This run uses the IHP SG13G2 PDK with a modified .lib file. The gates' delay, capacitance and power values were changed, so the results differ from those of the original IHP SG13G2. The other PDK files (.lef, .gds, wire RC) are unchanged.

**config.mk**
```make
export PLATFORM = ihp-sg13g2
export DESIGN_NAME = alu_result_pipe
export DESIGN_NICKNAME = d
export VERILOG_FILES = /design/src/rtl/alu_sel_pkg.sv /design/src/rtl/res_skid_buf.sv /design/src/rtl/alu_result_pipe.sv
export SDC_FILE = /design/constraint.sdc
export NUM_CORES = 1
export LEC_CHECK = 0
export BUFFER_PORTS_ARGS = -buffer_cell sg13g2_buf_2
export CAP_MARGIN = 25
export CORE_ASPECT_RATIO = 0.75
export CORE_MARGIN = 22
export CORE_UTILIZATION = 35
export CTS_BUF_LIST = sg13g2_buf_4 sg13g2_buf_8
export CTS_CLUSTER_SIZE = 8
export DETAILED_ROUTE_END_ITERATION = 8
export LIB_FILES = /design/modified/sg13g2_stdcell_typ_1p20V_25C.lib
export PLACE_DENSITY = 0.55
export SYNTH_ARGS = -nofsm -noshare
export SYNTH_HDL_FRONTEND = slang
export SYNTH_SLANG_ARGS = --single-unit
```
**constraint.sdc**
```tcl
create_clock -name clk -period 1.9 [get_ports clk]
set_input_delay 0.285 -clock clk [delete_from_list [all_inputs] [get_ports clk]]
set_output_delay 0.285 -clock clk [all_outputs]
set_load 0.005 [all_outputs]
```
**src/rtl/alu_sel_pkg.sv**
```systemverilog
// ALU result-select package: operation codes, source indices and the code-to-source decode.
package alu_sel_pkg;

   localparam int unsigned SRC_IDX_W = 4;

   localparam logic [3:0] ALU_ADD      = 4'b0000;
   localparam logic [3:0] ALU_SUB      = 4'b0001;
   localparam logic [3:0] ALU_AND      = 4'b0010;
   localparam logic [3:0] ALU_OR       = 4'b0011;
   localparam logic [3:0] ALU_XOR      = 4'b0100;
   localparam logic [3:0] ALU_LUI      = 4'b0110;
   localparam logic [3:0] ALU_SLL      = 4'b0101;
   localparam logic [3:0] ALU_SRL      = 4'b0111;
   localparam logic [3:0] ALU_SRA      = 4'b1101;
   localparam logic [3:0] ALU_ROR      = 4'b1111;
   localparam logic [3:0] ALU_EXT_BASE = 4'b1000;

   localparam logic [SRC_IDX_W-1:0] SRC_AS   = SRC_IDX_W'(0);
   localparam logic [SRC_IDX_W-1:0] SRC_AND  = SRC_IDX_W'(1);
   localparam logic [SRC_IDX_W-1:0] SRC_OR   = SRC_IDX_W'(2);
   localparam logic [SRC_IDX_W-1:0] SRC_XOR  = SRC_IDX_W'(3);
   localparam logic [SRC_IDX_W-1:0] SRC_LUI  = SRC_IDX_W'(4);
   localparam logic [SRC_IDX_W-1:0] SRC_SH   = SRC_IDX_W'(5);
   localparam logic [SRC_IDX_W-1:0] SRC_EXT0 = SRC_IDX_W'(6);

   // Returns {illegal, source index}; extension codes are legal only when that unit exists.
   function automatic logic [SRC_IDX_W:0] alu_decode(input logic [3:0] code,
                                                     input int unsigned nsrc);
      logic                 ill;
      logic [SRC_IDX_W-1:0] idx;
      int unsigned          ext_k;
      ill   = 1'b0;
      idx   = SRC_AS;
      ext_k = 32'(code - ALU_EXT_BASE);
      case (code)
         ALU_ADD, ALU_SUB:                 idx = SRC_AS;
         ALU_AND:                          idx = SRC_AND;
         ALU_OR:                           idx = SRC_OR;
         ALU_XOR:                          idx = SRC_XOR;
         ALU_LUI:                          idx = SRC_LUI;
         ALU_SLL, ALU_SRL, ALU_SRA, ALU_ROR: idx = SRC_SH;
         default: begin
            if ((code >= ALU_EXT_BASE) && ((32'd6 + ext_k) < nsrc)) begin
               idx = SRC_EXT0 + SRC_IDX_W'(ext_k);
            end else begin
               ill = 1'b1;
            end
         end
      endcase
      return {ill, idx};
   endfunction

endpackage

```
**src/rtl/res_skid_buf.sv**
```systemverilog
// Two-entry valid/ready buffer; head entry is always presented on out_data.
module res_skid_buf #(
   parameter int unsigned DW = 33
) (
   input  logic          clk,
   input  logic          rst,
   input  logic          in_valid,
   output logic          in_ready,
   input  logic [DW-1:0] in_data,
   output logic          out_valid,
   input  logic          out_ready,
   output logic [DW-1:0] out_data
);

   logic [DW-1:0] mem_q [2];
   logic [DW-1:0] mem_d [2];
   logic          wr_ptr_q, wr_ptr_d;
   logic          rd_ptr_q, rd_ptr_d;
   logic [1:0]    count_q, count_d;
   logic          push;
   logic          pop;

   assign in_ready  = (count_q != 2'd2);
   assign out_valid = (count_q != 2'd0);
   assign out_data  = mem_q[rd_ptr_q];
   assign push      = in_valid & in_ready;
   assign pop       = out_valid & out_ready;

   // Next-state: write tail on push, advance head on pop; 1-bit pointers wrap naturally.
   always_comb begin
      mem_d[0] = mem_q[0];
      mem_d[1] = mem_q[1];
      wr_ptr_d = wr_ptr_q;
      rd_ptr_d = rd_ptr_q;
      count_d  = count_q;
      if (push) begin
         mem_d[wr_ptr_q] = in_data;
         wr_ptr_d        = ~wr_ptr_q;
      end
      if (pop) begin
         rd_ptr_d = ~rd_ptr_q;
      end
      case ({push, pop})
         2'b10:   count_d = count_q + 2'd1;
         2'b01:   count_d = count_q - 2'd1;
         default: count_d = count_q;
      endcase
   end

   always_ff @(posedge clk) begin
      if (rst) begin
         mem_q[0] <= '0;
         mem_q[1] <= '0;
         wr_ptr_q <= 1'b0;
         rd_ptr_q <= 1'b0;
         count_q  <= 2'd0;
      end else begin
         mem_q[0] <= mem_d[0];
         mem_q[1] <= mem_d[1];
         wr_ptr_q <= wr_ptr_d;
         rd_ptr_q <= rd_ptr_d;
         count_q  <= count_d;
      end
   end

endmodule

```
**src/rtl/alu_result_pipe.sv**
```systemverilog
// Registered ALU result select: decode ALUControl, pick a source, buffer it on valid/ready.
// Define ALU_RESULT_FLAGS_EN to add per-entry out_zero/out_neg flags.
module alu_result_pipe
   import alu_sel_pkg::*;
#(
   parameter int unsigned WIDTH = 32,
   parameter int unsigned NSRC  = 6
) (
   input  logic                  clk,
   input  logic                  rst,
   input  logic [NSRC*WIDTH-1:0] src_data,
   input  logic [3:0]            ALUControl,
   input  logic                  in_valid,
   output logic                  in_ready,
   output logic                  out_valid,
   input  logic                  out_ready,
   output logic [WIDTH-1:0]      out_data,
`ifdef ALU_RESULT_FLAGS_EN
   output logic                  out_zero,
   output logic                  out_neg,
`endif
   output logic                  out_illegal
);

`ifdef ALU_RESULT_FLAGS_EN
   localparam int unsigned FLAG_W = 2;
`else
   localparam int unsigned FLAG_W = 0;
`endif
   localparam int unsigned DW = WIDTH + 1 + FLAG_W;

   logic [SRC_IDX_W:0]   dec;
   logic                 dec_ill;
   logic [SRC_IDX_W-1:0] dec_idx;
   logic [WIDTH-1:0]     sel_data;
   logic [DW-1:0]        entry_in;
   logic [DW-1:0]        entry_head;

   assign dec     = alu_decode(ALUControl, NSRC);
   assign dec_ill = dec[SRC_IDX_W];
   assign dec_idx = dec[SRC_IDX_W-1:0];

   // Source mux; an illegal code forces zero data.
   always_comb begin
      sel_data = '0;
      for (int unsigned k = 0; k < NSRC; k++) begin
         if (dec_idx == SRC_IDX_W'(k)) begin
            sel_data = src_data[k*WIDTH +: WIDTH];
         end
      end
      if (dec_ill) begin
         sel_data = '0;
      end
   end

`ifdef ALU_RESULT_FLAGS_EN
   assign entry_in = {sel_data[WIDTH-1], (sel_data == '0), dec_ill, sel_data};
`else
   assign entry_in = {dec_ill, sel_data};
`endif

   res_skid_buf #(.DW(DW)) u_buf (
      .clk       (clk),
      .rst       (rst),
      .in_valid  (in_valid),
      .in_ready  (in_ready),
      .in_data   (entry_in),
      .out_valid (out_valid),
      .out_ready (out_ready),
      .out_data  (entry_head)
   );

   assign out_data    = entry_head[WIDTH-1:0];
   assign out_illegal = entry_head[WIDTH];
`ifdef ALU_RESULT_FLAGS_EN
   assign out_zero    = entry_head[WIDTH+1];
   assign out_neg     = entry_head[WIDTH+2];
`endif

endmodule
```
**ihp-sg13g2_excerpts/config.mk**
```make
# Excerpt of ihp-sg13g2/config.mk
# The design's config.mk overrides what is set with ?=.
export DONT_USE_CELLS += \
sg13g2_lgcp_1 \
sg13g2_sighold \
sg13g2_slgcp_1 \
sg13g2_dfrbp_2
export IO_PLACER_V ?= Metal2
export IO_PLACER_H ?= Metal3
export CORE_MARGIN ?= 17.5
export PLACE_DENSITY ?= 0.65
export MIN_ROUTING_LAYER    ?= Metal2
export MAX_ROUTING_LAYER    ?= Metal5
```
**ihp-sg13g2_excerpts/tech.lef**
```lef
# Excerpt of ihp-sg13g2/lef/sg13g2_tech.lef
LAYER Metal1
  TYPE ROUTING ;
  DIRECTION HORIZONTAL ;
  PITCH 0.42 ;
  WIDTH 0.16 ;
END Metal1
LAYER Metal2
  TYPE ROUTING ;
  DIRECTION VERTICAL ;
  PITCH 0.48 ;
  WIDTH 0.20 ;
END Metal2
LAYER Metal3
  TYPE ROUTING ;
  DIRECTION HORIZONTAL ;
  PITCH 0.42 ;
  WIDTH 0.20 ;
END Metal3
LAYER Metal4
  TYPE ROUTING ;
  DIRECTION VERTICAL ;
  PITCH 0.48 ;
  WIDTH 0.20 ;
END Metal4
LAYER Metal5
  TYPE ROUTING ;
  DIRECTION HORIZONTAL ;
  PITCH 0.42 ;
  WIDTH 0.20 ;
END Metal5
# Excerpt of ihp-sg13g2/lef/sg13g2_stdcell.lef
SITE CoreSite
  CLASS CORE ;
  SIZE 0.48 BY 3.78 ;
END CoreSite
```
**ihp-sg13g2_excerpts/setRC.tcl**
```tcl
# Excerpt of ihp-sg13g2/setRC.tcl
# Resistance in kohm and capacitance in pF, per um of wire. Final timing uses extracted values instead.
set_layer_rc -layer Metal2 -resistance 2.53519E-03 -capacitance 1.69121E-04
set_layer_rc -layer Metal3 -resistance 1.54329E-03 -capacitance 1.82832E-04
set_layer_rc -layer Metal4 -resistance 6.31424E-04 -capacitance 1.66454E-04
set_layer_rc -layer Metal5 -resistance 6.84051E-04 -capacitance 8.57431E-05
set_wire_rc -signal -resistance 2.07259E-03 -capacitance 1.73072E-04
set_wire_rc -clock -resistance 2.48603E-03 -capacitance 1.44812E-04
```
**ihp-sg13g2_excerpts/modified/cells.lib**
```liberty
/* modified .lib (not the original values) */
/* Excerpt of the modified library that the flow read. Cells: for some kinds of gate, the type with
   the most total area after synthesis of run 1. It also covers part of the worst setup path after
   layout of run 1. Some of that path's arcs have their delay table, with only the index points near
   the path's slews and loads. Of an arc's conditions, only those that set its delay on the path are
   kept. Further tables are examples, with their first few index points only. Other cells,
   attributes and tables are omitted. */
/* /design/modified/sg13g2_stdcell_typ_1p20V_25C.lib (modified) */
library (sg13g2_stdcell_typ_1p20V_25C) {
  delay_model : table_lookup;
  capacitive_load_unit (1,pf);
  leakage_power_unit : "1pW";
  time_unit : "1ns";
  voltage_unit : "1V";
  input_threshold_pct_fall : 50;
  input_threshold_pct_rise : 50;
  nom_voltage : 1.2;
  output_threshold_pct_fall : 50;
  output_threshold_pct_rise : 50;
  slew_lower_threshold_pct_fall : 20;
  slew_lower_threshold_pct_rise : 20;
  slew_upper_threshold_pct_fall : 80;
  slew_upper_threshold_pct_rise : 80;
  power_lut_template (POWER_7x7ds1) {
    variable_1 : input_transition_time;
    variable_2 : total_output_net_capacitance;
  }
  lu_table_template (TIMING_DELAY_7x7ds1) {
    variable_1 : input_net_transition;
    variable_2 : total_output_net_capacitance;
  }
  power_lut_template (passive_POWER_7x1ds1) {
    variable_1 : input_transition_time;
  }
  cell (sg13g2_a21oi_1) {
    area : 9.072;
    cell_leakage_power : 106.464;
    pin (Y) {
      direction : "output";
      function : "!((A1*A2)+B1)";
      timing () {
        related_pin : "A1";
        timing_sense : negative_unate;
        timing_type : combinational;
        cell_rise (TIMING_DELAY_7x7ds1) {
          index_1 ("0.0186, 0.0966, 0.174");
          index_2 ("0.001, 0.0234");
          values ( \
            "0.0722417, 0.275203", \
            "0.111878, 0.325189", \
            "0.133574, 0.367216" \
          );
        }
      }
    }
    pin (A1) {
      direction : "input";
      capacitance : 0.00334545;
      rise_capacitance : 0.00331437;
      fall_capacitance : 0.00337653;
    }
    pin (A2) {
      direction : "input";
      capacitance : 0.00338493;
      rise_capacitance : 0.00343636;
      fall_capacitance : 0.00333351;
    }
    pin (B1) {
      direction : "input";
      capacitance : 0.0031949;
      rise_capacitance : 0.00327317;
      fall_capacitance : 0.00311665;
    }
  }
  cell (sg13g2_and3_1) {
    area : 12.7008;
    cell_leakage_power : 87.9972;
    pin (X) {
      direction : "output";
      function : "(A*B*C)";
      timing () {
        related_pin : "A";
        timing_sense : positive_unate;
        timing_type : combinational;
        cell_rise (TIMING_DELAY_7x7ds1) {
          index_1 ("0.0186, 0.0966");
          index_2 ("0.001, 0.0234, 0.039");
          values ( \
            "0.132154, 0.243297, 0.307922", \
            "0.178899, 0.290792, 0.355841" \
          );
        }
      }
    }
    pin (A) {
      direction : "input";
      capacitance : 0.00309358;
      rise_capacitance : 0.00308489;
      fall_capacitance : 0.00310225;
    }
    pin (B) {
      direction : "input";
      capacitance : 0.00306758;
      rise_capacitance : 0.00311897;
      fall_capacitance : 0.00301619;
    }
    pin (C) {
      direction : "input";
      capacitance : 0.00307743;
      rise_capacitance : 0.00314346;
      fall_capacitance : 0.00301139;
    }
  }
  cell (sg13g2_buf_16) {
    area : 45.36;
    cell_leakage_power : 914.357;
    pin (X) {
      direction : "output";
      function : "A";
    }
    pin (A) {
      direction : "input";
      capacitance : 0.0209714;
      rise_capacitance : 0.021323;
      fall_capacitance : 0.0206197;
    }
  }
  cell (sg13g2_buf_2) {
    area : 9.072;
    pin (X) {
      direction : "output";
      function : "A";
      timing () {
        related_pin : "A";
        timing_sense : positive_unate;
        timing_type : combinational;
        cell_fall (TIMING_DELAY_7x7ds1) {
          index_1 ("0.0186, 0.0966, 0.174");
          index_2 ("0.001, 0.0468");
          values ( \
            "0.0872982, 0.175272", \
            "0.13918, 0.229013", \
            "0.17329, 0.265847" \
          );
        }
      }
    }
    pin (A) {
      direction : "input";
      capacitance : 0.00322169;
      rise_capacitance : 0.00327549;
      fall_capacitance : 0.00316789;
    }
  }
  cell (sg13g2_buf_4) {
    area : 14.5152;
    pin (X) {
      direction : "output";
      function : "A";
      timing () {
        related_pin : "A";
        timing_sense : positive_unate;
        timing_type : combinational;
        cell_rise (TIMING_DELAY_7x7ds1) {
          index_1 ("0.0186, 0.0966");
          index_2 ("0.001, 0.0936");
          values ( \
            "0.101334, 0.209455", \
            "0.160964, 0.270776" \
          );
        }
      }
    }
    pin (A) {
      direction : "input";
      capacitance : 0.00455364;
      rise_capacitance : 0.00474682;
      fall_capacitance : 0.00436049;
    }
  }
  cell (sg13g2_buf_8) {
    area : 23.5872;
    pin (X) {
      direction : "output";
      function : "A";
      timing () {
        related_pin : "A";
        timing_sense : positive_unate;
        timing_type : combinational;
        cell_rise (TIMING_DELAY_7x7ds1) {
          index_1 ("0.0186, 0.0966, 0.174, 0.3294");
          index_2 ("0.001, 0.1872");
          values ( \
            "0.0798947, 0.184057", \
            "0.13396, 0.239804", \
            "0.169135, 0.277786", \
            "0.219997, 0.33503" \
          );
        }
      }
    }
    pin (A) {
      direction : "input";
      capacitance : 0.0105359;
      rise_capacitance : 0.0107119;
      fall_capacitance : 0.0103599;
    }
  }
  cell (sg13g2_dfrbpq_1) {
    area : 48.9888;
    cell_leakage_power : 495.201;
    pin (Q) {
      direction : "output";
      function : "IQ";
      timing () {
        related_pin : "CLK";
        timing_sense : non_unate;
        timing_type : rising_edge;
        cell_rise (TIMING_DELAY_7x7ds1) {
          index_1 ("0.0186, 0.0966");
          index_2 ("0.0234, 0.039");
          values ( \
            "0.21934, 0.262223", \
            "0.257105, 0.300103" \
          );
        }
      }
    }
    pin (CLK) {
      direction : "input";
      capacitance : 0.00382216;
      rise_capacitance : 0.0040977;
      fall_capacitance : 0.00350069;
      internal_power () {
        rise_power (passive_POWER_7x1ds1) {
          index_1 ("0.0186, 0.0966");
          values ( \
            "0.00751182, 0.00724914" \
          );
        }
      }
    }
    pin (D) {
      direction : "input";
      capacitance : 0.00195908;
      rise_capacitance : 0.00194515;
      fall_capacitance : 0.00197301;
    }
    pin (RESET_B) {
      direction : "input";
      capacitance : 0.00701959;
      rise_capacitance : 0.00703329;
      fall_capacitance : 0.00700816;
    }
    ff (IQ,IQN) {
      clear : "RESET_B'";
      clocked_on : "CLK";
      next_state : "D";
    }
  }
  cell (sg13g2_inv_1) {
    area : 5.4432;
    cell_leakage_power : 68.6735;
    pin (Y) {
      direction : "output";
      function : "!(A)";
      timing () {
        related_pin : "A";
        timing_sense : negative_unate;
        timing_type : combinational;
        cell_rise (TIMING_DELAY_7x7ds1) {
          index_1 ("0.0186, 0.0966, 0.174");
          index_2 ("0.001, 0.0234");
          values ( \
            "0.0337261, 0.139231", \
            "0.0653268, 0.208902", \
            "0.0811133, 0.264089" \
          );
        }
      }
    }
    pin (A) {
      direction : "input";
      capacitance : 0.00298215;
      rise_capacitance : 0.00303597;
      fall_capacitance : 0.00292834;
    }
  }
  cell (sg13g2_mux2_1) {
    area : 18.144;
    cell_leakage_power : 133.023;
    pin (X) {
      direction : "output";
      function : "(!S*A0)+(S*A1)";
      timing () {
        related_pin : "S";
        timing_sense : negative_unate;
        timing_type : combinational;
        when : "(A0 * !A1)";
        cell_fall (TIMING_DELAY_7x7ds1) {
          index_1 ("0.0966, 0.174");
          index_2 ("0.001, 0.0234, 0.039");
          values ( \
            "0.227029, 0.314156, 0.362005", \
            "0.255111, 0.342082, 0.390127" \
          );
        }
      }
      internal_power () {
        related_pin : "S";
        rise_power (POWER_7x7ds1) {
          index_1 ("0.0186, 0.0966, 0.174");
          index_2 ("0.001, 0.0234");
          values ( \
            "0.00689835, 0.0071876", \
            "0.00682893, 0.00710351", \
            "0.00680521, 0.00702599" \
          );
        }
      }
    }
    pin (A0) {
      direction : "input";
      capacitance : 0.00342008;
      rise_capacitance : 0.0034723;
      fall_capacitance : 0.00336784;
    }
    pin (A1) {
      direction : "input";
      capacitance : 0.00354807;
      rise_capacitance : 0.00360009;
      fall_capacitance : 0.00349605;
    }
    pin (S) {
      direction : "input";
      capacitance : 0.00621188;
      rise_capacitance : 0.00626881;
      fall_capacitance : 0.00615496;
    }
  }
  cell (sg13g2_nand3b_1) {
    area : 12.7008;
    cell_leakage_power : 114.345;
    pin (Y) {
      direction : "output";
      function : "!(!A_N*B*C)";
      timing () {
        related_pin : "A_N";
        timing_sense : positive_unate;
        timing_type : combinational;
        cell_rise (TIMING_DELAY_7x7ds1) {
          index_1 ("0.0186, 0.0966, 0.174");
          index_2 ("0.001, 0.0234");
          values ( \
            "0.0757729, 0.16491", \
            "0.121919, 0.211929", \
            "0.151225, 0.241845" \
          );
        }
      }
    }
    pin (A_N) {
      direction : "input";
      capacitance : 0.00264485;
      rise_capacitance : 0.0026805;
      fall_capacitance : 0.00260918;
    }
    pin (B) {
      direction : "input";
      capacitance : 0.00353798;
      rise_capacitance : 0.00366376;
      fall_capacitance : 0.00341218;
    }
    pin (C) {
      direction : "input";
      capacitance : 0.00355791;
      rise_capacitance : 0.00370227;
      fall_capacitance : 0.00341355;
    }
  }
  cell (sg13g2_nor4_2) {
    area : 21.7728;
    cell_leakage_power : 127.702;
    pin (Y) {
      direction : "output";
      function : "!(A+B+C+D)";
      timing () {
        related_pin : "A";
        timing_sense : negative_unate;
        timing_type : combinational;
        cell_rise (TIMING_DELAY_7x7ds1) {
          index_1 ("0.0186, 0.0966");
          index_2 ("0.001, 0.0468");
          values ( \
            "0.175702, 0.61006", \
            "0.215923, 0.65115" \
          );
        }
      }
    }
    pin (A) {
      direction : "input";
      capacitance : 0.00604682;
      rise_capacitance : 0.00597697;
      fall_capacitance : 0.00611667;
    }
    pin (B) {
      direction : "input";
      capacitance : 0.00600302;
      rise_capacitance : 0.0059848;
      fall_capacitance : 0.00602122;
    }
    pin (C) {
      direction : "input";
      capacitance : 0.00595566;
      rise_capacitance : 0.00598516;
      fall_capacitance : 0.00592617;
    }
    pin (D) {
      direction : "input";
      capacitance : 0.00581067;
      rise_capacitance : 0.00600461;
      fall_capacitance : 0.00561672;
    }
  }
  cell (sg13g2_o21ai_1) {
    area : 9.072;
    cell_leakage_power : 91.1808;
    pin (Y) {
      direction : "output";
      function : "!((A1+A2)*B1)";
      timing () {
        related_pin : "A1";
        timing_sense : negative_unate;
        timing_type : combinational;
        cell_rise (TIMING_DELAY_7x7ds1) {
          index_1 ("0.0186, 0.0966");
          index_2 ("0.001, 0.0234, 0.039");
          values ( \
            "0.0701836, 0.234808, 0.347533", \
            "0.100116, 0.268834, 0.381856" \
          );
        }
      }
      internal_power () {
        related_pin : "B1";
        rise_power (POWER_7x7ds1) {
          index_1 ("0.0186, 0.0966, 0.174");
          index_2 ("0.001, 0.0234, 0.039");
          values ( \
            "0.00119104, 0.00155222, 0.00154686", \
            "0.00108318, 0.00138622, 0.00141363", \
            "0.00118746, 0.00128449, 0.00138039" \
          );
        }
      }
    }
    pin (A1) {
      direction : "input";
      capacitance : 0.00370871;
      rise_capacitance : 0.0038106;
      fall_capacitance : 0.00360681;
    }
    pin (A2) {
      direction : "input";
      capacitance : 0.00367466;
      rise_capacitance : 0.00388029;
      fall_capacitance : 0.00346903;
    }
    pin (B1) {
      direction : "input";
      capacitance : 0.00353059;
      rise_capacitance : 0.00362958;
      fall_capacitance : 0.0034316;
    }
  }
  cell (sg13g2_or3_1) {
    area : 12.7008;
    cell_leakage_power : 79.2499;
    pin (X) {
      direction : "output";
      function : "(A+B+C)";
      timing () {
        related_pin : "A";
        timing_sense : positive_unate;
        timing_type : combinational;
        cell_rise (TIMING_DELAY_7x7ds1) {
          index_1 ("0.0186, 0.0966, 0.174");
          index_2 ("0.001, 0.0234");
          values ( \
            "0.1091, 0.223413", \
            "0.178197, 0.293176", \
            "0.225174, 0.341999" \
          );
        }
      }
    }
    pin (A) {
      direction : "input";
      capacitance : 0.00394323;
      rise_capacitance : 0.00395931;
      fall_capacitance : 0.00392716;
    }
    pin (B) {
      direction : "input";
      capacitance : 0.003842;
      rise_capacitance : 0.00389786;
      fall_capacitance : 0.00378614;
    }
    pin (C) {
      direction : "input";
      capacitance : 0.00365268;
      rise_capacitance : 0.00379907;
      fall_capacitance : 0.00350631;
    }
  }
  cell (sg13g2_tiehi) {
    area : 7.2576;
    cell_leakage_power : 41.2269;
    pin (L_HI) {
      direction : "output";
      function : "1";
    }
  }
  cell (sg13g2_xor2_1) {
    area : 14.5152;
    cell_leakage_power : 110.89;
    pin (X) {
      direction : "output";
      function : "(A^B)";
      timing () {
        related_pin : "A";
        timing_sense : non_unate;
        timing_type : combinational;
        cell_rise (TIMING_DELAY_7x7ds1) {
          index_1 ("0.0186, 0.0966");
          index_2 ("0.001, 0.0234");
          values ( \
            "0.0933747, 0.303161", \
            "0.13887, 0.35579" \
          );
        }
      }
    }
    pin (A) {
      direction : "input";
      capacitance : 0.00603253;
      rise_capacitance : 0.00610433;
      fall_capacitance : 0.00596072;
    }
    pin (B) {
      direction : "input";
      capacitance : 0.00539239;
      rise_capacitance : 0.00547761;
      fall_capacitance : 0.00530717;
    }
  }
}
```
The following results are with the modified .lib, not the original.
# Cells and area after synthesis of run 1, for the excerpt's cell types
synth_cells_by_type:
  columns: ["cell_type", "n", "area_um2"]
  rows:
  - ["dfrbpq_1", 71, 3478.2]
  - ["mux2_1", 67, 1215.6]
  - ["o21ai_1", 96, 870.9]
  - ["nand3b_1", 66, 838.3]
  - ["nor4_2", 30, 653.2]
  - ["inv_1", 97, 528.0]
  - ["and3_1", 32, 406.4]
  - ["buf_16", 5, 226.8]
  - ["buf_2", 21, 190.5]
  - ["buf_8", 7, 165.1]
  - ["buf_4", 11, 159.7]
  - ["a21oi_1", 5, 45.4]
  - ["or3_1", 2, 25.4]
  - ["xor2_1", 1, 14.5]
  - ["tiehi", 1, 7.3]
  - ["types not in the excerpt (14)", 144, 1270.1]
  - ["all cells", 656, 10095.3]

# Slew, load and delay along the final worst setup path of run 1
# With extracted wires. A load is pins plus wire; the timer also models wire resistance, so a delay can differ from the table's value at that load.
layout_path_start:
  path_type: "register to output"
  launch_clk_at_ns: 0.3790
layout_arcs:
  columns: ["cell_type", "arc", "edge_in_out", "wire_delay_in_ns", "input_transition_ns", "load_cap_pF", "arc_delay_ns"]
  rows:
  - ["dfrbpq_1", "CLK->Q", "rise->rise", 0.0000, 0.0518, 0.0318, 0.2578]
  - ["buf_8", "A->X", "rise->rise", 0.0012, 0.1331, 0.0615, 0.1845]
  - ["buf_4", "A->X", "rise->rise", 0.0021, 0.0663, 0.0686, 0.2165]
  - ["mux2_1", "S->X", "rise->fall", 0.0008, 0.1193, 0.0128, 0.2811]
  - ["buf_2", "A->X", "fall->fall", 0.0003, 0.0826, 0.0083, 0.1442]
layout_capture:
  t_arrival_ns: 1.4675
  t_required_ns: 1.6150
  setup_slack_ns: 0.1475

The following results are with the modified .lib, not the original.
==> results by group, run 1 <==
Outcome
  – Outcome: finished, violations left
  – Failing checks: max-fanout violations

Clock network
  – Clock insertion delay at the later pin of the skew report: 380 ps
  – CTS tree: built
  – CTS root buffer: buf_8
  – CTS H-tree lvls: 4
  – Clock Path Buffers: 2
  – Post_cts resized: 0
  – Clk slew on worst S/H paths: 50 ps
  – CTS sink cnt: 71
  – Hold bufs inserted after CTS: 0
  – Num CTS Buffers: 17
  – Post-CTS Setup Repair Bufs: 0

Floorplanning
  – Vert. Die Dim: 191 µm
  – Row Count: 38
  – DIE AREA: 45,900 µm²
  – Ports: 235
  – Initial Util: 35.9%
  – Die X-Extent: 240 µm
  – Core area: 28,100 µm²
  – Tap cells: 0

Power and ir drop
  – Sw Ratio: 24.6%
  – Int Power: 2760 µW
  – Comb power frac: 19.4%
  – Clk pwr share: 41.4%
  – Flop pwr share: 39.2%
  – Sw power: 902 µW
  – Pleak: 0.702 µW
  – Maximum vdd drop: 0.00834 V
  – Power per cell area: 271 nW/µm²

Timing
  – Final Hold Fails: 0
  – Final period utilization: 92.2%
  – Final setup violation count: 0
  – Fin crit period: 1750 ps
  – Slew HR: 82.6%
  – Hold_ws: 305 ps
  – Fin. max-slew vios: 0
  – Pins over their fanout limit: 1
  – Sum Neg Setup Slack: 0 ps
  – Worst Tran Pin Value: 436 ps
  – Worst Clk Skew: 6.04 ps
  – Max Fclk: 0.571 GHz
  – RSZ-0062 raised after global routing: false

Cells and area
  – Fin cells: 1,031
  – Fraction of layout cells with a size suffix above 1: 32.8%
  – ANT cells: 0
  – P&R area growth vs syn: 33.8%
  – Nets@finish: 1,224

Logic synthesis
  – Synth top area share: 34.5%
  – Most frequent cell after synthesis: inv_1
  – Post-synthesis sequential area ratio: 34.5%
  – Commonest cells in the netlist: inv_1, o21ai_1, dfrbpq_1
  – Synthesis Warnings: 1
  – Yosys top cell by area: dfrbpq_1
  – Synth unique cells: 29
  – Avg Cell Area, Syn: 15.4 µm²
  – Mapped Cells: 656
  – Synthesized flop and latch total: 71
  – Most used DFF post-synth: dfrbpq_1
  – Mapped Area: 10,100 µm²
  – Top post-synthesis cells by area: dfrbpq_1, mux2_1, o21ai_1

Routing
  – Router iterations before antenna repair: 4
  – Initial DRC count: 224
  – Post-DRT Antenna Nets: 0
  – Total number of vias: 5,501
  – Final WL: 30.1 mm
  – Final routed DRC violation total: 0
  – Vias/cell: 5.34
  – WL/cell: 29.2 µm

GRT
  – Vias in the first global route: 6,129
  – First-pass GRT wire length: 44.4 mm
  – Initial antenna violation count: 0
  – Total track usage: 8.72%
  – Largest net degree at the start of global routing: 17
  – Gr ovfl total: 0

Critical path
  – Reg2reg end: u_buf.mem_q[0][19]
  – CP endpoint: out_data[17]
  – Worst stage delay on the critical path: 280 ps
  – Worst path slowest cell: mux2_1
  – Crit Path Category: flop to output port
  – Critical Path Fanout Max: 8
  – R2R Setup Slk: 150 ps
  – Reg-to-reg startpoint: u_buf.count_q[0]
  – CP Cell Sequence: buf_8, buf_4, mux2_1, buf_2
  – Startpoint types: flop
  – WP data required: 1620 ps
  – Critical path arrival: 1470 ps
  – CP endpoint kind: output port
  – Register-to-Register Path Depth: 6

Placement
  – DP HPWL: 25.8 mm
  – Placed insts: 1,005
  – I/O Buffers: 234
  – Placer congestion estimate: 0.625

Worst hold path
  – Hold crit path type: input pin to flop
  – Hold_sp: rst

Flow run
  – Max-Cap Viols: 0
-- per-layer routing --
layer,wire [µm],track usage [%]
Metal3,14000,15.1
Metal5,0,0
Metal4,162,0
Metal2,16000,20.4
-- cell usage in the layout (no fill, tap or decap), drive strengths merged --
cell type and n:
tiehi 71, nor2 2, nand3 34, o21ai 96, xor2 1, dfrbpq 71, nand2 5, nor2b 2
buf 372, a21oi 6, a21o 1, and3 32, nor3 65, or3 2, inv 98, or2 3
nand2b 5, mux2 67, nand3b 66, nor4 32
-- critical path, delay by kind of cell (launching register included) --
kind / cells / cell delay [ps]
multiplexers: 1 / 280
buffers and inverters: 3 / 540
flip-flops: 1 / 260
-- area by class of cell --
type                       instances  area [µm²]
fill                            1735       14600
multi-input combinational        419        5170
sequential                        71        3480
timing repair buffer             346        3280
inverter                          98         535
clock buffer                      26         532
tie                               71         515
-- state kept, by name (all words and copies together) (netlist names), named ones only --
name            cells
u_buf.wr_ptr_q      1
u_buf.mem_q        66
u_buf.count_q       2
u_buf.rd_ptr_q      1
-- logic make-up after synthesis --
group | synth area share [%]
AND/OR/NAND/NOR | 29.6
buffers and inverters | 14.3
AO/OA/AOI/OAI | 9.35
flip-flops | 34.5
multiplexers | 12.0
XOR/XNOR | 0.144
other | 0.0719
-- how the worst min path moves through the flow --
stage          slack, ps            endpoint  cells after the start
2_1_floorplan        300   u_buf.mem_q[0][6]                      2
3_3_place_gp         320  u_buf.mem_q[0][21]                      2
3_5_place_dp         320  u_buf.mem_q[0][21]                      2
4_1_cts              280    u_buf.count_q[1]                      3
5_1_grt              290  u_buf.mem_q[0][31]                      3
6_report             300  u_buf.mem_q[0][31]                      3
-- power by group through the flow --
stage / sequential, µW / clock, µW / combinational [µW]
final: 1440 / 1520 / 711
after global placement: 1460 / 0 / 710
after CTS: 1440 / 1540 / 714
after floorplan: 1450 / 0 / 400
after global routing: 1440 / 1610 / 778
after detailed placement: 1460 / 0 / 712
-- stage by stage --
stage               total power [µW]  cell area (µm²)  setup slack, ps  util (%)
floorplan                       1850            10600              358         -
global placement                2170            13000             10.9      46.1
detailed placement              2170            13000            -48.0      46.1
CTS                             3690            13500             8.67      48.0
global route                    3830            13500             14.0      48.0
finish                          3670            13500              148      48.0
Note: power is estimated with default switching activity, not from simulation.
==> inputs of run 2 (changes only) <==
- RECOVER_POWER: unset -> 50
The following results are with the modified .lib, not the original.
==> run 2 against run 1 <==
Against the previous run: the run still ends with max-fanout violations unresolved; sequential power barely moved; register-to-register slack barely moved; die area did not move; sequential share of layout area rose by 0.11 points; clock-buffer cell count did not move.
==> results by group, run 2 (synthesis gave the netlist of run 1 again) <==
Clock network
  – Clock Path Buffers: 2 (unchanged)
  – Clock insertion delay at the later pin of the skew report: 380 ps (about the same)
  – Post-CTS Setup Repair Bufs: 0 (unchanged)
  – Num CTS Buffers: 17 (unchanged)
  – CTS tree: built
  – CTS H-tree lvls: 4 (unchanged)
  – CTS root buffer: buf_8
  – CTS sink cnt: 71 (unchanged)
  – Clk slew on worst S/H paths: 50 ps (about the same)

Critical path
  – Reg-to-reg startpoint: u_buf.count_q[0]
  – Critical path arrival: 2010 ps (+540 ps)
  – CP Cell Sequence: nand2b_1, nand3b_1, or3_1, buf_4, buf_1, o21ai_1
  – Worst path slowest cell: or3_1
  – Critical Path Fanout Max: 7 (-1)
  – Worst stage delay on the critical path: 380 ps (+100 ps)
  – CP endpoint kind: flop
  – Register-to-Register Path Depth: 6 (unchanged)
  – Crit Path Category: flop to flop
  – WP data required: 2150 ps (+530 ps)
  – Worst setup path startpoint: u_buf.count_q[0]
  – R2R Setup Slk: 140 ps (about the same)
  – Startpoint types: flop

Cells and area
  – ANT cells: 0 (unchanged)
  – Most frequent cells in the layout: buf_2, inv_1, o21ai_1
  – Most common cell after layout, fill and taps aside: buf_2
  – Max FFs per register: 66 (unchanged)
  – P&R area growth vs syn: 33.2%
  – Nets@finish: 1,224 (unchanged)
  – Register name with the most flops: u_buf.mem_q
  – Fraction of layout cells with a size suffix above 1: 30.8% (-1.9 points)
  – Largest regs: u_buf.mem_q (66), u_buf.count_q (2)

Timing
  – Final setup violation count: 0 (unchanged)
  – RSZ-0062 raised after global routing: false
  – Final period utilization: 92.8% (+0.55 points)
  – Fin crit period: 1760 ps (+10.5 ps)
  – Sum Neg Setup Slack: 0 ps (unchanged)
  – Pins over their fanout limit: 1 (unchanged)
  – Final Hold Fails: 0 (unchanged)
  – Worst Clk Skew: 6.09 ps (+0.0460 ps)
  – Worst Tran Pin Value: 436 ps (-0.0374 ps)
  – Fin. max-slew vios: 0 (unchanged)
  – Hold_ws: 300 ps (-4.58 ps)
  – Max Fclk: 0.567 GHz (-0.60%)
  – Slew HR: 82.6% (about the same)

GRT
  – Largest net degree at the start of global routing: 17 (unchanged)
  – Gr ovfl total: 0 (unchanged)
  – Initial antenna violation count: 0 (unchanged)
  – First-pass GRT wire length: 44.4 mm (unchanged)
  – Total track usage: 8.72% (unchanged)
  – Vias in the first global route: 6,129 (unchanged)

Worst hold path
  – Hold_sp: out_ready
  – Hold crit path type: input pin to flop
  – Worst Hold Path Cells: 3 (unchanged)

Routing
  – Vias/cell: 5.31 (-0.40%)
  – WL/cell: 29.2 µm (about the same)
  – Post-DRT Antenna Nets: 0 (unchanged)
  – Total number of vias: 5,479 (-0.40%)
  – Final routed DRC violation total: 0 (unchanged)
  – Router iterations before antenna repair: 4 (unchanged)
  – Initial DRC count: 213 (-4.9%)
  – Final WL: 30.1 mm (about the same)

Floorplanning
  – Die X-Extent: 240 µm (unchanged)
  – Tap cells: 0 (unchanged)
  – DIE AREA: 45,900 µm² (unchanged)
  – Ports: 235 (unchanged)
  – Initial Util: 35.9% (unchanged)
  – Vert. Die Dim: 191 µm (unchanged)
  – Core area: 28,100 µm² (unchanged)
  – Row Count: 38 (unchanged)

Power and ir drop
  – Maximum vdd drop: 0.00680 V (-19%)
  – Pleak: 0.703 µW (+0.15%)
  – Power per cell area: 272 nW/µm² (+0.25%)

Placement
  – Placer congestion estimate: 0.625 (unchanged)
  – DP HPWL: 25.8 mm (unchanged)
  – I/O Buffers: 234 (unchanged)

Flow run
  – Max-Cap Viols: 0 (unchanged)

Outcome
  – Failing checks: max-fanout violations
  – Outcome: finished, violations left
## run 2: final timing paths
kind | end
setup / recovery | u_buf.mem_q[0][30]
hold reg to reg | u_buf.mem_q[0][16]
hold / removal | u_buf.count_q[1]
setup reg to reg | u_buf.mem_q[0][30]
## run 2: area by class of cell
cell class | count | area [µm²]
multi-input combinational | 419 | 5160
clock buffer | 26 | 532
tie | 71 | 515
inverter | 98 | 535
sequential | 71 | 3480
fill | 1745 | 14700
timing repair buffer | 346 | 3220
## run 2: report_power, final
group / switching [µW] / total (µW) / internal, µW
clock: 528 / 1520 / 988
combinational: 350 / 703 / 353
sequential: 21.9 / 1440 / 1420
## run 2: worst max-delay path: cells and delay by family, from the launching register on
kind,cells,cell delay (ps)
compound gates,1,140
simple gates,3,850
flops,1,240
buf+inv,2,410
## run 2: through the flow
stage | setup WS (ps) | cell area, µm² | power, µW | util, % | std cells
finish | 137 | 13400 | 3660 | 47.8 | 1031
CTS | 8.67 | 13500 | 3690 | 48.0 | 1031
global placement | 10.9 | 13000 | 2170 | 46.1 | 1005
detailed placement | -48.0 | 13000 | 2170 | 46.1 | 1005
floorplan | 358 | 10600 | 1850 | - | 726
global route | 9.55 | 13400 | 3830 | 47.8 | 1031
## run 2: timing repair
action                     in CTS  in global routing
hold buffers                    0                  0
setup endpoints to repair       0                 22
resized for setup               0                  3
hold endpoints to repair        0                  0
## run 2: routing by layer
| metal | up-vias | wire length (µm) | global-route usage [%] |
|---|---|---|---|
| Metal3 | 60 | 13900 | 15.1 |
| Metal5 | - | 0 | 0 |
| Metal4 | 0 | 325 | 0 |
| Metal2 | 2421 | 15800 | 20.4 |
| Metal1 | 2998 | - | - |
==> inputs of run 3 (changes only) <==
- RECOVER_POWER: 50 -> 100
- SLEW_MARGIN: unset -> 20
The following results are with the modified .lib, not the original.
==> run 3 against run 2 <==
Against the previous run: fmax increased by 1.4%; sequential power about the same; via count increased by 0.31%; largest cell class unchanged; core utilization decreased by 0.071 points; total power about the same; the run still ends with max-fanout violations unresolved; register-to-register slack improved by 30 ps; die area unchanged; global-route usage unchanged.
==> results by group, run 3 (synthesis gave the netlist of run 1 again) <==
GRT
  – First-pass GRT wire length: 44.4 mm (unchanged)
  – Gr ovfl total: 0 (unchanged)
  – Total track usage: 8.72% (unchanged)
  – Largest net degree at the start of global routing: 17 (unchanged)
  – Vias in the first global route: 6,129 (unchanged)
  – Initial antenna violation count: 0 (unchanged)

Cells and area
  – Max FFs per register: 66 (unchanged)
  – Fraction of layout cells with a size suffix above 1: 29.8% (-1.1 points)
  – Largest regs: u_buf.mem_q (66), u_buf.count_q (2)
  – Most frequent cells in the layout: buf_2, buf_1, inv_1
  – Register name with the most flops: u_buf.mem_q
  – ANT cells: 0 (unchanged)
  – Core Util, Final: 47.7% (-0.071 points)
  – Most common cell after layout, fill and taps aside: buf_2
  – P&R area growth vs syn: 33.0%
  – Nets@finish: 1,224 (unchanged)

Floorplanning
  – Ports: 235 (unchanged)
  – Die X-Extent: 240 µm (unchanged)
  – DIE AREA: 45,900 µm² (unchanged)
  – Core area: 28,100 µm² (unchanged)
  – Initial Util: 35.9% (unchanged)
  – Tap cells: 0 (unchanged)
  – Vert. Die Dim: 191 µm (unchanged)
  – Row Count: 38 (unchanged)

Timing
  – Worst Clk Skew: 6.08 ps (-0.00369 ps)
  – Worst Tran Pin Value: 436 ps (+0.0196 ps)
  – Final setup violation count: 0 (unchanged)
  – Fin. max-slew vios: 0 (unchanged)
  – Final Hold Fails: 0 (unchanged)
  – RSZ-0062 raised after global routing: false
  – Hold_ws: 300 ps (-0.127 ps)
  – Pins over their fanout limit: 1 (unchanged)
  – Slew HR: 82.6% (about the same)
  – Fin crit period: 1740 ps (-23.7 ps)
  – Max Fclk: 0.575 GHz (+1.4%)
  – Final period utilization: 91.5% (-1.2 points)

Clock network
  – CTS root buffer: buf_8
  – Num CTS Buffers: 17 (unchanged)
  – Clock Path Buffers: 2 (unchanged)
  – Post_cts resized: 0 (unchanged)
  – Clock insertion delay at the later pin of the skew report: 380 ps (about the same)
  – CTS sink cnt: 71 (unchanged)
  – Post-CTS Setup Repair Bufs: 0 (unchanged)
  – CTS tree: built
  – Clk slew on worst S/H paths: 50 ps (about the same)
  – Hold bufs inserted after CTS: 0 (unchanged)
  – CTS H-tree lvls: 4 (unchanged)

Worst hold path
  – Hold_sp: out_ready
  – Hold crit path type: input pin to flop
  – Worst Hold Path Cells: 3 (unchanged)
  – WHS Endpoint: u_buf.count_q[1]

Critical path
  – Reg-to-reg startpoint: u_buf.count_q[0]
  – Worst path slowest cell: mux2_1
  – Critical path arrival: 1450 ps (-560 ps)
  – R2R Setup Slk: 170 ps (+30 ps)
  – Buffers & Inverters on Critical Path: 3 (+1)
  – Register-to-Register Path Depth: 6 (unchanged)
  – Reg2reg end: u_buf.mem_q[0][30]
  – Worst stage delay on the critical path: 270 ps (-110 ps)
  – CP Cell Sequence: buf_8, buf_4, mux2_1, buf_2
  – CP endpoint kind: output port
  – Family with the most delay on the worst path: buffers and inverters
  – Crit Path Category: flop to output port
  – Critical Path Fanout Max: 8 (+1)
  – Critical Path Stages: 4 (-2)
  – WP data required: 1620 ps (-530 ps)
  – Startpoint types: flop

Power and ir drop
  – Power per cell area: 272 nW/µm² (about the same)
  – Flop pwr share: 39.3% (about the same)
  – Sw Ratio: 24.6% (about the same)
  – Comb power frac: 19.1% (about the same)
  – Pleak: 0.703 µW (about the same)
  – Maximum vdd drop: 0.00678 V (-0.20%)
  – Int Power: 2750 µW (about the same)
  – Sw power: 900 µW (about the same)
  – Clk pwr share: 41.5% (about the same)

Routing
  – Router iterations before antenna repair: 4 (unchanged)
  – Vias/cell: 5.33 (+0.31%)
  – Initial DRC count: 232 (+8.9%)
  – Total number of vias: 5,496 (+0.31%)
  – Final WL: 30.1 mm (about the same)
  – WL/cell: 29.2 µm (about the same)
  – Post-DRT Antenna Nets: 0 (unchanged)
  – Final routed DRC violation total: 0 (unchanged)

Outcome
  – Outcome: finished, violations left
  – Failing checks: max-fanout violations

Placement
  – Placer congestion estimate: 0.625 (unchanged)
  – DP HPWL: 25.8 mm (unchanged)
  – I/O Buffers: 234 (unchanged)

Flow run
  – Max-Cap Viols: 0 (unchanged)
## run 3: cell type report
cell class / instances / area [µm²]
Tie cell: 71 / 515
Inverter: 98 / 535
Multi-Input combinational cell: 419 / 5160
Clock buffer: 26 / 532
Timing Repair Buffer: 346 / 3200
Fill cell: 1752 / 14700
Sequential cell: 71 / 3480
## run 3: through the flow
step | instances | setup slack [ps] | total power [µW] | setup TNS, ps | cell area [µm²]
after floorplan | 726 | 358 | 1850 | 0 | 10600
after global placement | 1005 | 10.9 | 2170 | 0 | 13000
after detailed placement | 1005 | -48.0 | 2170 | -369 | 13000
after CTS | 1031 | 8.67 | 3690 | 0 | 13500
after global routing | 1031 | 9.55 | 3820 | 0 | 13400
final | 1031 | 161 | 3660 | 0 | 13400
## run 3: worst max-delay path by stage
stage | to
after global placement | u_buf.mem_q[1][19]
after floorplan | u_buf.mem_q[1][0]
after CTS | out_data[13]
after detailed placement | u_buf.mem_q[0][19]
final | out_data[13]
after global routing | u_buf.mem_q[0][19]
## run 3: layer usage
metal	GRT usage (%)	wire length, µm
Metal5	0	0
Metal4	0	348
Metal3	15.1	14000
Metal2	20.4	15800
## run 3: power by group through the flow
stage	clock [µW]	combinational, µW	sequential (µW)
global placement	0	710	1460
global route	1610	768	1440
CTS	1540	714	1440
finish	1520	700	1440
detailed placement	0	712	1460
floorplan	0	400	1450
## run 3: worst reg2reg max path, stage by stage, from the launching register on
cell	delay [ps]
dfrbpq_1	240
nand2b_1	170
nand3b_1	270
or3_1	370
buf_4	180
buf_1	230
o21ai_1	140
